`src/rtl/rs_msg_source_pkg.sv`:
```
// Shared types and GF(2^M) helpers for the RS message source and encoder.
// Symbols are carried in 8 bits so one helper serves every symbol width from 3 to 8.
package rs_pkg;

    typedef enum logic [1:0] {
        MODE_POWER = 2'd0,
        MODE_COUNT = 2'd1,
        MODE_PRBS  = 2'd2
    } mode_e;

    typedef enum logic [1:0] {
        ST_IDLE = 2'd0,
        ST_RUN  = 2'd1,
        ST_DONE = 2'd2
    } state_e;

    // Multiply by alpha in GF(2^m); poly holds the low m bits of the primitive polynomial.
    function automatic logic [7:0] gf_mul_alpha(input logic [7:0] sym,
                                                input logic [7:0] poly,
                                                input int unsigned m);
        logic [7:0] mask;
        logic [7:0] res;
        mask = 8'hFF >> (8 - m);
        res  = (sym << 1) & mask;
        if (sym[3'(m - 1)]) begin
            res = res ^ (poly & mask);
        end else begin
            res = res;
        end
        return res;
    endfunction

endpackage

```
`src/rtl/rs_msg_source_if.sv`:
```
// Control and valid/ready symbol stream between the message source and its consumer.
interface rs_msg_source_if #(parameter int unsigned M = 4);
    logic         start;
    logic [1:0]   mode;
    logic [M-1:0] out_data;
    logic         out_valid;
    logic         out_ready;
    logic         out_sop;
    logic         out_eop;
    logic         busy;
    logic         done;

    modport master (
        input  start, mode, out_ready,
        output out_data, out_valid, out_sop, out_eop, busy, done
    );

    modport slave (
        output start, mode, out_ready,
        input  out_data, out_valid, out_sop, out_eop, busy, done
    );
endinterface

```
`src/rtl/rs_msg_source_alpha_step.sv`:
```
// Combinational multiply-by-alpha in GF(2^M).
module gf_alpha_step
    import rs_pkg::*;
#(
    parameter int unsigned M         = 4,
    parameter int unsigned PRIM_POLY = 'h3
) (
    input  logic [M-1:0] sym_i,
    output logic [M-1:0] sym_o
);

    assign sym_o = M'(gf_mul_alpha(8'(sym_i), 8'(PRIM_POLY), M));

endmodule

```
`src/rtl/rs_msg_source.sv`:
```
// Frame generator: on a start edge emits K GF(2^M) symbols (alpha powers, counter or
// free-running PRBS) over valid/ready with sop/eop framing, then pulses done.
module rs_msg_source
    import rs_pkg::*;
#(
    parameter int unsigned M         = 4,
    parameter int unsigned K         = 11,
    parameter int unsigned PRIM_POLY = 'h3,
    parameter int unsigned SEED      = 1
) (
    input  logic            clk,
    input  logic            rst,
    rs_msg_source_if.master bus
);

    localparam int unsigned    CW        = $clog2(K + 1);
    localparam logic [CW-1:0]  LAST      = CW'(K - 1);
    localparam logic [M-1:0]   ONE       = M'(1);
    localparam logic [M-1:0]   SEED_V    = (SEED == 0) ? M'(1) : M'(SEED);
    localparam logic           EOP_FIRST = (K == 1) ? 1'b1 : 1'b0;

    state_e        state_q;
    mode_e         mode_q;
    logic [CW-1:0] cnt_q;
    logic [M-1:0]  out_data_q;
    logic [M-1:0]  prbs_q;
    logic          start_q;
    logic          valid_q;
    logic          sop_q;
    logic          eop_q;
    logic          busy_q;
    logic          done_q;

    logic          accept;
    logic          xfer;
    logic [CW-1:0] cnt_inc;
    logic [M-1:0]  pow_next;
    logic [M-1:0]  prbs_next;
    logic [M-1:0]  sym_next;
    logic [M-1:0]  first_sym;
    mode_e         mode_sel;

    gf_alpha_step #(.M(M), .PRIM_POLY(PRIM_POLY)) u_pow_step (
        .sym_i (out_data_q),
        .sym_o (pow_next)
    );

    gf_alpha_step #(.M(M), .PRIM_POLY(PRIM_POLY)) u_prbs_step (
        .sym_i (prbs_q),
        .sym_o (prbs_next)
    );

    // Start qualification and handshake decode; a start edge during RUN is dropped.
    always_comb begin
        accept  = bus.start & ~start_q & (state_q != ST_RUN);
        xfer    = valid_q & bus.out_ready;
        cnt_inc = cnt_q + CW'(1);
    end

    // Symbol selection: first symbol from the requested mode, next symbol from the latched mode.
    always_comb begin
        mode_sel  = MODE_COUNT;
        first_sym = ONE;
        sym_next  = out_data_q + ONE;
        case (bus.mode)
            2'd0:    mode_sel = MODE_POWER;
            2'd2:    mode_sel = MODE_PRBS;
            default: mode_sel = MODE_COUNT;
        endcase
        case (mode_sel)
            MODE_PRBS: first_sym = prbs_q;
            default:   first_sym = ONE;
        endcase
        case (mode_q)
            MODE_POWER: sym_next = pow_next;
            MODE_PRBS:  sym_next = prbs_next;
            default:    sym_next = out_data_q + ONE;
        endcase
    end

    // Frame FSM with registered stream outputs; the PRBS state survives everything but rst.
    always_ff @(posedge clk or posedge rst) begin
        if (rst) begin
            state_q    <= ST_IDLE;
            mode_q     <= MODE_POWER;
            cnt_q      <= {CW{1'b0}};
            out_data_q <= {M{1'b0}};
            prbs_q     <= SEED_V;
            start_q    <= 1'b0;
            valid_q    <= 1'b0;
            sop_q      <= 1'b0;
            eop_q      <= 1'b0;
            busy_q     <= 1'b0;
            done_q     <= 1'b0;
        end else begin
            start_q <= bus.start;
            case (state_q)
                ST_RUN: begin
                    if (xfer) begin
                        if (mode_q == MODE_PRBS) begin
                            prbs_q <= prbs_next;
                        end
                        if (cnt_q == LAST) begin
                            state_q <= ST_DONE;
                            cnt_q   <= {CW{1'b0}};
                            valid_q <= 1'b0;
                            sop_q   <= 1'b0;
                            eop_q   <= 1'b0;
                            busy_q  <= 1'b0;
                            done_q  <= 1'b1;
                        end else begin
                            cnt_q      <= cnt_inc;
                            out_data_q <= sym_next;
                            sop_q      <= 1'b0;
                            eop_q      <= (cnt_inc == LAST);
                        end
                    end
                end
                default: begin
                    done_q <= 1'b0;
                    if (accept) begin
                        state_q    <= ST_RUN;
                        mode_q     <= mode_sel;
                        cnt_q      <= {CW{1'b0}};
                        out_data_q <= first_sym;
                        valid_q    <= 1'b1;
                        sop_q      <= 1'b1;
                        eop_q      <= EOP_FIRST;
                        busy_q     <= 1'b1;
                    end else begin
                        state_q <= ST_IDLE;
                    end
                end
            endcase
        end
    end

    assign bus.out_data  = out_data_q;
    assign bus.out_valid = valid_q;
    assign bus.out_sop   = sop_q;
    assign bus.out_eop   = eop_q;
    assign bus.busy      = busy_q;
    assign bus.done      = done_q;

endmodule

```
`src/flat_wrapper.sv`:
```
// flat-port wrapper written by rule: the top's interface ports become plain ports
module rs_msg_source_flat import rs_pkg::*;
#(
    parameter int unsigned M         = 4,
    parameter int unsigned K         = 11,
    parameter int unsigned PRIM_POLY = 'h3,
    parameter int unsigned SEED      = 1
)
  (clk, rst, bus_start, bus_mode, bus_out_ready, bus_out_data, bus_out_valid, bus_out_sop, bus_out_eop, bus_busy, bus_done);
  rs_msg_source_if #(.M(M)) bus_i ();
  input  logic clk;
  input  logic rst;
  input wire logic [$bits(bus_i.start)-1:0] bus_start;
  input wire logic [$bits(bus_i.mode)-1:0] bus_mode;
  input wire logic [$bits(bus_i.out_ready)-1:0] bus_out_ready;
  output wire logic [$bits(bus_i.out_data)-1:0] bus_out_data;
  output wire logic [$bits(bus_i.out_valid)-1:0] bus_out_valid;
  output wire logic [$bits(bus_i.out_sop)-1:0] bus_out_sop;
  output wire logic [$bits(bus_i.out_eop)-1:0] bus_out_eop;
  output wire logic [$bits(bus_i.busy)-1:0] bus_busy;
  output wire logic [$bits(bus_i.done)-1:0] bus_done;
  assign bus_i.start = bus_start;
  assign bus_i.mode = bus_mode;
  assign bus_i.out_ready = bus_out_ready;
  assign bus_out_data = bus_i.out_data;
  assign bus_out_valid = bus_i.out_valid;
  assign bus_out_sop = bus_i.out_sop;
  assign bus_out_eop = bus_i.out_eop;
  assign bus_busy = bus_i.busy;
  assign bus_done = bus_i.done;
  rs_msg_source #(.M(M), .K(K), .PRIM_POLY(PRIM_POLY), .SEED(SEED)) u_core (.clk(clk), .rst(rst), .bus(bus_i));
endmodule
```
`config.mk`:
```
export PLATFORM = ihp-sg13g2
export DESIGN_NAME = rs_msg_source_flat
export DESIGN_NICKNAME = d
export VERILOG_FILES = /design/src/rtl/rs_msg_source_pkg.sv /design/src/rtl/rs_msg_source_if.sv /design/src/rtl/rs_msg_source_alpha_step.sv /design/src/rtl/rs_msg_source.sv /design/src/flat_wrapper.sv
export SDC_FILE = /design/constraint.sdc
export NUM_CORES = 1
export LEC_CHECK = 0
export BUFFER_PORTS_ARGS = -buffer_cell sg13g2_buf_2
export CORE_MARGIN = 25
export CORE_UTILIZATION = 25
export CTS_CLUSTER_SIZE = 4
export DETAILED_ROUTE_END_ITERATION = 8
export GPL_TIMING_DRIVEN = 0
export REMOVE_ABC_BUFFERS = 1
export SYNTH_ARGS = -nofsm -noshare
export SYNTH_HDL_FRONTEND = slang
export SYNTH_SLANG_ARGS = --single-unit
```
`constraint.sdc`:
```
create_clock -name clk -period 0.9 [get_ports clk]
set_input_delay 0.135 -clock clk [delete_from_list [all_inputs] [get_ports clk]]
set_output_delay 0.135 -clock clk [all_outputs]
set_load 0.01 [all_outputs]
```
==> out/qor.csv, run 1 <==
stage,metric,value,unit
synthesis,"Seq/Total Area, Yosys",0.516,
sta,worst slew pin tran,0.239,ns
worst_setup_path,crit path DAT,1.02,ns
route,wire per inst,25.9,um
die,effective utilization at floorplan,0.264,
sta,"Slew Viols, Final",0,
clock_tree,# hold bufs at CTS,0,
finish,final net count,155,
route,routed wl Metal4,204,um
worst_setup_path,Worst Setup SP,u_core.state_q[0],
place,DP Worst Slack,-0.218,ns
clock_tree,root buf cell,buf_4,
power_and_ir_drop,VDD IR max,9.68,mV
sta,post-route minimum period,0.953,ns
power_and_ir_drop,clock network power share,0.104,
worst_setup_path,R2R setup slack,-0.05,ns
clock_tree,CTS H-Tree Depth,2,
route,initial drt markers,38,
sta,RSZ-0062 raised after global routing,true,
finish,layout cell share with drive strength beyond 1,0.320,
synthesis,Synth cell types,28,
sta,post-layout worst setup margin,-0.0533,ns
die,Tapcells,0,
die,Die ar.,0.0188,mm2
place,Placed Instances,121,
worst_hold_path,hold path startpoint,bus_start,
finish,fin area,0.00232,mm2
clock_tree,Worst-Skew Late Latency,0.19,ns
power_and_ir_drop,NetSw,0.00117,W
power_and_ir_drop,Comb power frac,0.395,
route,DR WL Metal3,1310,um
route,DRC errors left,0,
place,DP HPWL,2580,um
finish,fin cells,147,
worst_setup_path,kind of critical path,register to register,
power_and_ir_drop,Tot Pwr,0.00388,W
power_and_ir_drop,Sw Ratio,0.302,
die,die width,137,um
clock_tree,Num CTS Buffers,5,
synthesis,Synth Area per Inst,18.1,um2
global_route,Overflow after GRT,0,
global_route,initial antenna violation count,0,
route,WL Metal2,2290,um
sta,Max-slew headroom,0.905,
synthesis,Synth Instances,105,
global_route,largest net degree at the start of global routing,9,
route,vias after detailed routing,891,
sta,Fin Clk Skew,0.00416,ns
finish,fillers,486,
synthesis,most area-hungry cell type in the Yosys netlist,dfrbpq_1,
worst_setup_path,crit-path max FO,4,
synthesis,Seq cells post-synth,20,
die,std cell rows,22,
finish,# diodes,0,
route,Vias/cell,6.06,
worst_setup_path,Worst Path Required,0.96,ns
route,post-route ant nets,0,
die,# IOs,15,
synthesis,largest cells by area after synthesis,"dfrbpq_1, mux2_1, o21ai_1",
run_status,failing checks,setup timing,
worst_setup_path,reg-to-reg startpoint,u_core.state_q[0],
sta,final hold vios,0,
worst_setup_path,Worst setup EP type,register,
synthesis,Synth top area share,0.516,
sta,highest clock rate,1050,MHz
place,Placer Congestion,0.454,
sta,final setup fails,8,
clock_tree,Sink Count,20,
flow_run,max_cap viols,0,
global_route,total track usage,0.0272,
place,IO buf count,14,
power_and_ir_drop,Pint,0.00271,W
clock_tree,CTS tree,done,
die,die span in y,137,um
power_and_ir_drop,sequential share of power,0.501,
die,core area,0.00719,mm2
global_route,vias in the first global route,848,
place,DP Area,0.00204,mm2
route,Routed WL,3800,um
sta,post-route clock period utilization,1.06,
synthesis,Mapped Area,0.00190,mm2
power_and_ir_drop,Static Leak,313,nW
finish,P&R area growth vs syn,22.0,%
sta,max-fanout violation count,0,
clock_tree,Clock Tree Buf Depth,2,
global_route,first-pass GRT wire length,5820,um
power_and_ir_drop,Power Dens Cells,1680,mW/mm2
finish,most frequent cells in the layout,"buf_1, buf_2, dfrbpq_1",
clock_tree,clock-pin slew on the worst setup and hold paths,0.04,ns
run_status,outcome,"complete, but fails checks",
worst_hold_path,HP Class,input pin to register,
worst_setup_path,Startpoint Class,register,
synthesis,synth warn,1,
route,TritonRoute pass-1 iters,4,
[registers in the layout (all words and copies together) (netlist names)]
signal and count:
u_core.mode_q 2, u_core.bus.out_eop 1, u_core.bus.out_valid 1, u_core.state_q 1
u_core.bus.done 1, u_core.prbs_q 4, u_core.start_q 1, u_core.bus.out_data 4
u_core.bus.out_sop 1, u_core.cnt_q 4
[per-layer routing]
metal,vias up,part of all wire,track usage
Metal4,0,0.054,0.000944
Metal1,466,-,-
Metal2,393,0.60,0.0784
Metal5,-,0,0
Metal3,32,0.34,0.0348
[worst paths after layout]
kind | cells after the start | to
max reg2reg | 5 | u_core.cnt_q[3]
min | 1 | u_core.start_q
max in group asynchronous | 4 | u_core.bus.out_valid
min in group asynchronous | 3 | u_core.cnt_q[3]
min reg2reg | 2 | u_core.bus.out_eop
max | 5 | u_core.cnt_q[3]
[logic make-up after synthesis]
group,share of synthesized area
AO/OA/AOI/OAI,0.139
multiplexers,0.0984
flip-flops,0.516
buffers and inverters,0.0267
XOR/XNOR,0.0382
AND/OR/NAND/NOR,0.181
[worst max-delay path: stages, from the launching register on]
cell,delay [ns]
dfrbpq_1,0.19
nor2b_2,0.15
mux2_2,0.22
nor4_2,0.11
nor2_1,0.06
o21ai_1,0.09
[repair_timing]
item	in CTS	in global routing
pin swaps	4	8
setup endpoints to repair	12	13
gates resized for setup	6	8
setup buffers	12	9
[cell type report]
| cell class | count | area (um2) | area share |
|---|---|---|---|
| Timing Repair Buffer | 40 | 339 | 0.146 |
| Clock buffer | 5 | 72.6 | 0.0313 |
| Inverter | 5 | 27.2 | 0.0117 |
| Multi-Input combinational cell | 77 | 891 | 0.384 |
| Sequential cell | 20 | 987 | 0.426 |
[power by group through the flow]
stage          clock, W  sequential [W]  combinational (W)
2_1_floorplan         0         0.00196           0.000882
3_3_place_gp          0         0.00197            0.00119
3_5_place_dp          0         0.00195            0.00129
4_1_cts        0.000413         0.00194            0.00143
5_1_grt        0.000451         0.00199            0.00169
6_report       0.000405         0.00194            0.00153
[cell usage after synthesis (all sizes together)]
master,instances
a21o,4
inv,5
a221oi,1
nor2b,4
mux2,10
nand2b,6
nor4,1
or2,1
buf,3
a21oi,3
nand4,1
o21ai,13
xor2,3
a22oi,5
xnor2,2
dfrbpq,20
nand2,11
nand3,2
nor2,6
nor3,2
and2,2
[per-stage QoR]
step / TNS, ns / util / hold WS (ns)
floorplan: -0.0459 / - / 0.167
global placement: -0.650 / 0.279 / 0.236
detailed placement: -0.788 / 0.284 / 0.238
CTS: -0.136 / 0.310 / 0.0349
global route: -1.01 / 0.322 / 0.0185
finish: -0.219 / 0.322 / 0.0377
Note: power is estimated with default switching activity, not from simulation.
==> run 2: changes to the inputs <==
CORE_AREA = 25 25 88 91   (was not set)
CORE_MARGIN = not set   (was 25)
CORE_UTILIZATION = not set   (was 25)
DIE_AREA = 0 0 113 116   (was not set)
PLACE_DENSITY = 0.73   (was not set)
==> run 2 against run 1 <==
Design area shrank 1.3%. Utilization grew 25 points. Clock skew is essentially flat. Worst hold slack lost 0.0029 ns. Count of clock-buffer cells in the layout is the same. The flow still finishes with violations (setup timing). Largest cell class unchanged. Flip-flop and latch count is the same. Via count shrank 0.67%. Sequential power is essentially flat. Die area shrank 30%.
==> out/qor.csv, run 2 (synthesis gave the netlist of run 1 again) <==
stage,metric,value,unit,change
worst_hold_path,hold path startpoint,bus_start,,
die,core area,0.00401,mm2,-44%
finish,P&R area growth vs syn,20.3,%,
die,# IOs,15,,unchanged
route,wire per inst,24.9,um,-3.8%
sta,highest clock rate,1020,MHz,-2.6%
clock_tree,Clock Tree Buf Depth,2,,unchanged
place,IO buf count,14,,unchanged
worst_setup_path,Worst Path Required,0.98,ns,+0.02 ns
route,TritonRoute pass-1 iters,4,,unchanged
run_status,outcome,"complete, but fails checks",,
die,die width,113,um,-18%
die,die span in y,116,um,-15%
flow_run,max_cap viols,0,,unchanged
sta,max-fanout violation count,0,,unchanged
clock_tree,CTS tree,done,,
clock_tree,Num CTS Buffers,5,,unchanged
die,std cell rows,17,,-23%
sta,Hold Slack,0.0348,ns,-0.00290 ns
global_route,Overflow after GRT,0,,unchanged
sta,RSZ-0062 raised after global routing,true,,
finish,most frequent cells in the layout,"buf_2, dfrbpq_1, buf_1",,
sta,post-route minimum period,0.978,ns,+0.0252 ns
die,Tapcells,0,,unchanged
clock_tree,clock-pin slew on the worst setup and hold paths,0.05,ns,about the same
worst_hold_path,Hold Crit Depth,1,,unchanged
route,initial drt markers,72,,+89%
route,Vias/cell,6.15,,+1.4%
finish,"commonest non-fill, non-tap cell in the layout",buf_2,,
place,Placer Congestion,0.490,,+7.8%
worst_setup_path,"Critical Path, Cell by Cell","nor2b_2, buf_2, buf_8, o21ai_1, a221oi_1, a21o_1, mux2_1",,
worst_setup_path,crit path DAT,1.06,ns,+0.04 ns
die,effective utilization at floorplan,0.474,,+0.209
route,WL Metal2,1870,um,-18%
worst_setup_path,Worst setup EP type,register,,
route,DR WL Metal3,1560,um,+20%
finish,layout cell share with drive strength beyond 1,0.361,,+0.0414
sta,"Slew Viols, Final",0,,unchanged
sta,Max-slew headroom,0.904,,about the same
worst_setup_path,R2R cell count,7,,+2
clock_tree,Worst-Skew Late Latency,0.19,ns,about the same
power_and_ir_drop,Power Dens Cells,1660,mW/mm2,-0.96%
die,Die ar.,0.0131,mm2,-30%
worst_hold_path,HP Class,input pin to register,,
finish,final net count,152,,-1.9%
sta,final hold vios,0,,unchanged
clock_tree,CTS H-Tree Depth,2,,unchanged
sta,post-layout worst setup margin,-0.0785,ns,-0.0252 ns
finish,# diodes,0,,unchanged
worst_setup_path,reg-to-reg startpoint,u_core.state_q[0],,
power_and_ir_drop,VDD IR max,9.29,mV,-4.1%
worst_setup_path,crit-path max FO,3,,-1
global_route,first-pass GRT wire length,5640,um,-3.1%
global_route,total track usage,0.0392,,+0.0120
route,vias after detailed routing,885,,-0.67%
global_route,largest net degree at the start of global routing,9,,unchanged
worst_setup_path,"slowest stage delay, CP",0.20,ns,-0.02 ns
sta,worst slew pin tran,0.241,ns,+0.00121 ns
sta,final setup fails,7,,-1
finish,fin area,0.00229,mm2,-1.3%
worst_setup_path,Worst Setup SP,u_core.state_q[0],,
route,DRC errors left,0,,unchanged
worst_setup_path,critical register-to-register path endpoint,u_core.bus.out_data[2],,
global_route,initial antenna violation count,0,,unchanged
place,DP Area,0.00204,mm2,unchanged
worst_setup_path,R2R setup slack,-0.08,ns,-0.03 ns
clock_tree,root buf cell,buf_2,,
route,Routed WL,3580,um,-5.8%
worst_setup_path,Startpoint Class,register,,
sta,Fin Clk Skew,0.00400,ns,-0.000157 ns
route,routed wl Metal4,151,um,-26%
global_route,vias in the first global route,943,,+11%
place,DP Worst Slack,-0.184,ns,+0.0339 ns
worst_setup_path,kind of critical path,register to register,,
worst_hold_path,WHS Endpoint,u_core.start_q,,
route,DR top layer,Metal4,,
power_and_ir_drop,Static Leak,122,nW,-61%
sta,post-route clock period utilization,1.09,,+0.0280
run_status,failing checks,setup timing,,
route,post-route ant nets,0,,unchanged
place,DP HPWL,2480,um,-4.1%
worst_setup_path,CP max-delay cell,dfrbpq_2,,
clock_tree,Sink Count,20,,unchanged
-- run 2: cell types whose count changed in the layout (fill, tap and decap cells not counted), sizes merged --
cell / change
buf: -3
-- run 2: repair_timing --
item / in CTS / in global routing
hold buffers: 0 / 0
setup buffers: 12 / 6
gates resized for setup: 11 / 8
endpoints found under the setup margin: 11 / 14
pin swaps: 5 / 8
-- run 2: power by group --
part           internal, W  total [W]  switching, W
Combinational     0.000808    0.00157      0.000757
Sequential         0.00171    0.00194      0.000228
Clock             0.000110   0.000289      0.000179
-- run 2: through the flow --
step,util,setup TNS [ns],cells,power [W]
final,0.570,-0.189,144,0.00379
after global routing,0.570,-0.986,144,0.00403
after CTS,0.550,-0.0520,138,0.00364
after detailed placement,0.509,-1.35,121,0.00323
after global placement,0.500,-0.542,116,0.00315
after floorplan,-,-0.0459,102,0.00284
-- run 2: layer usage --
layer | GRT usage | vias up
Metal5 | 0 | -
Metal4 | 0 | 0
Metal3 | 0.0666 | 26
Metal2 | 0.0925 | 399
Metal1 | - | 460
-- run 2: worst max-delay path by stage --
stage | to | slack (ns) | cells past startpoint
final | u_core.bus.out_data[2] | -0.08 | 7
after global routing | u_core.bus.out_data[2] | -0.13 | 7
after detailed placement | u_core.cnt_q[3] | -0.18 | 5
after floorplan | u_core.cnt_q[3] | -0.05 | 5
after global placement | u_core.cnt_q[3] | -0.13 | 5
after CTS | u_core.cnt_q[3] | -0.02 | 5
-- run 2: cell type report --
class / instances / area [um2]
fillers: 216 / 1720
flip-flops and latches: 20 / 989
multi-input cells: 77 / 900
repair buffers: 37 / 325
clock buffers: 5 / 45.4
inverters: 5 / 27.2
-- run 2: critical path, delay by kind of cell (launching register included) --
family                 cells  cell delay (ns)
AO/OA/AOI/OAI              3             0.28
buffers and inverters      2             0.19
flip-flops                 1             0.20
AND/OR/NAND/NOR            1             0.11
multiplexers               1             0.09
==> run 3: changes to the inputs <==
PLACE_DENSITY = 0.71   (was 0.73)
clock period = 1.15 ns   (was 0.9 ns; I/O delays follow)
==> run 3 against run 2 <==
The run now ends clean. Final cell count decreased by 13%. First-iteration DRC count decreased by 26%. Largest power group unchanged. Flip-flop and latch count unchanged.
==> out/qor.csv, run 3 (synthesis gave the netlist of run 1 again) <==
stage,metric,value,unit,change
worst_hold_path,hold path startpoint,bus_start,,
route,wire per inst,24.1,um,-2.9%
flow_run,max_cap viols,0,,unchanged
finish,# diodes,0,,unchanged
clock_tree,root buf cell,buf_2,,
die,die width,113,um,unchanged
route,Vias/cell,6.47,,+5.2%
global_route,initial antenna violation count,0,,unchanged
sta,max-fanout violation count,0,,unchanged
global_route,first-pass GRT wire length,4920,um,-13%
finish,most frequent cells in the layout,"dfrbpq_1, buf_2, o21ai_1",,
finish,layout cell share with drive strength beyond 1,0.254,,-0.107
sta,Total Negative Setup Slacks,0,ns,+0.189 ns
global_route,vias in the first global route,815,,-14%
sta,post-route minimum period,1.06,ns,+0.0857 ns
clock_tree,CTS H-Tree Depth,2,,unchanged
die,Die ar.,0.0131,mm2,unchanged
sta,post-route clock period utilization,0.925,,-0.162
clock_tree,clock-pin slew on the worst setup and hold paths,0.06,ns,about the same
sta,Max-slew headroom,0.903,,-0.00141
clock_tree,Worst-Skew Late Latency,0.18,ns,about the same
global_route,largest net degree at the start of global routing,9,,unchanged
place,Placer Congestion,0.487,,-0.63%
route,DR WL Metal3,1410,um,-9.8%
sta,final hold vios,0,,unchanged
worst_hold_path,HP Class,input pin to register,,
clock_tree,Resized Gates After CTS,0,,-11
clock_tree,# hold bufs at CTS,0,,unchanged
worst_setup_path,Startpoint Class,register,,
route,Routed WL,3040,um,-15%
worst_setup_path,Worst setup EP type,register,,
die,std cell rows,17,,unchanged
sta,highest clock rate,940,MHz,-8.0%
die,die span in y,116,um,unchanged
sta,Fin Clk Skew,0.00472,ns,+0.000714 ns
sta,RSZ-0062 raised after global routing,false,,
worst_setup_path,crit path DAT,1.13,ns,+0.07 ns
route,TritonRoute pass-1 iters,4,,unchanged
route,DRC errors left,0,,unchanged
worst_setup_path,Worst Path Required,1.21,ns,+0.23 ns
run_status,outcome,completed,,
die,Tapcells,0,,unchanged
global_route,total track usage,0.0333,,-0.00587
sta,worst slew pin tran,0.244,ns,+0.00353 ns
route,routed wl Metal4,68,um,-55%
power_and_ir_drop,VDD IR max,8.14,mV,-12%
route,WL Metal2,1560,um,-16%
clock_tree,Clock Tree Buf Depth,2,,unchanged
global_route,Overflow after GRT,0,,unchanged
clock_tree,CTS tree,done,,
finish,P&R area growth vs syn,9.74,%,
die,# IOs,15,,unchanged
clock_tree,setup bufs post-CTS,0,,-12
clock_tree,Num CTS Buffers,5,,unchanged
finish,Final Util,0.520,,-0.0502
worst_setup_path,crit-path max FO,8,,+5
worst_setup_path,reg-to-reg startpoint,u_core.state_q[0],,
clock_tree,Sink Count,20,,unchanged
sta,final setup fails,0,,-7
route,vias after detailed routing,815,,-7.9%
route,initial drt markers,53,,-26%
place,DP HPWL,2450,um,-1.2%
route,post-route ant nets,0,,unchanged
die,effective utilization at floorplan,0.474,,unchanged
power_and_ir_drop,Power Dens Cells,1310,mW/mm2,-21%
finish,"commonest non-fill, non-tap cell in the layout",dfrbpq_1,,
place,IO buf count,14,,unchanged
finish,final net count,134,,-12%
worst_setup_path,kind of critical path,register to register,,
die,core area,0.00401,mm2,unchanged
power_and_ir_drop,Static Leak,131,nW,+7.8%
worst_setup_path,Worst Setup SP,u_core.state_q[0],,
sta,"Slew Viols, Final",0,,unchanged
==> run 3: changes by cell type in the layout (fill, tap and decap cells not counted), sizes merged <==
| cell | before | now |
|---|---|---|
| buf | 42 | 24 |
==> run 3: stage by stage <==
step / cells / total power [W] / setup slack (ns) / hold slack (ns) / area (um2)
finish: 126 / 0.00272 / 0.0859 / 0.0839 / 2080
detailed placement: 121 / 0.00253 / 0.0893 / 0.276 / 2040
global route: 126 / 0.00290 / 0.00688 / 0.0567 / 2080
CTS: 126 / 0.00274 / 0.0928 / 0.0742 / 2080
floorplan: 102 / 0.00222 / 0.204 / 0.205 / 1880
global placement: 116 / 0.00246 / 0.122 / 0.272 / 2000
==> run 3: area by class of cell <==
| cell class | instances | area [um2] |
|---|---|---|
| inverter | 5 | 27.2 |
| clock buffer | 5 | 45.4 |
| timing repair buffer | 19 | 163 |
| fill | 225 | 1930 |
| multi-input combinational | 77 | 869 |
| sequential | 20 | 980 |
==> run 3: path summary, 6_finish.rpt <==
kind                       slack, ns  cells past startpoint              endpoint
min in group asynchronous       0.36                      3      u_core.prbs_q[1]
setup / recovery                0.09                      5       u_core.cnt_q[3]
max in group asynchronous       0.47                      4  u_core.bus.out_valid
hold reg to reg                 0.30                      2    u_core.bus.out_eop
setup reg to reg                0.09                      5       u_core.cnt_q[3]
hold / removal                  0.08                      1        u_core.start_q
==> run 3: routing by layer <==
| layer | share of wire | vias up | GRT usage |
|---|---|---|---|
| Metal1 | - | 424 | - |
| Metal5 | 0 | - | 0 |
| Metal3 | 0.46 | 19 | 0.0574 |
| Metal2 | 0.51 | 372 | 0.0777 |
| Metal4 | 0.022 | 0 | 0 |
==> run 3: worst max-delay path, cell delays in order, from the launching register on <==
cell and delay, ns:
dfrbpq_1 0.20, nor2b_2 0.22, mux2_2 0.26, nor4_1 0.12, nor2_1 0.06, o21ai_1 0.08
==> run 3: where the power goes <==
group | total, W | switching (W) | internal (W)
registers | 0.00151 | 0.000180 | 0.00133
logic | 0.000996 | 0.000496 | 0.000500
clock network | 0.000221 | 0.000134 | 0.0000864
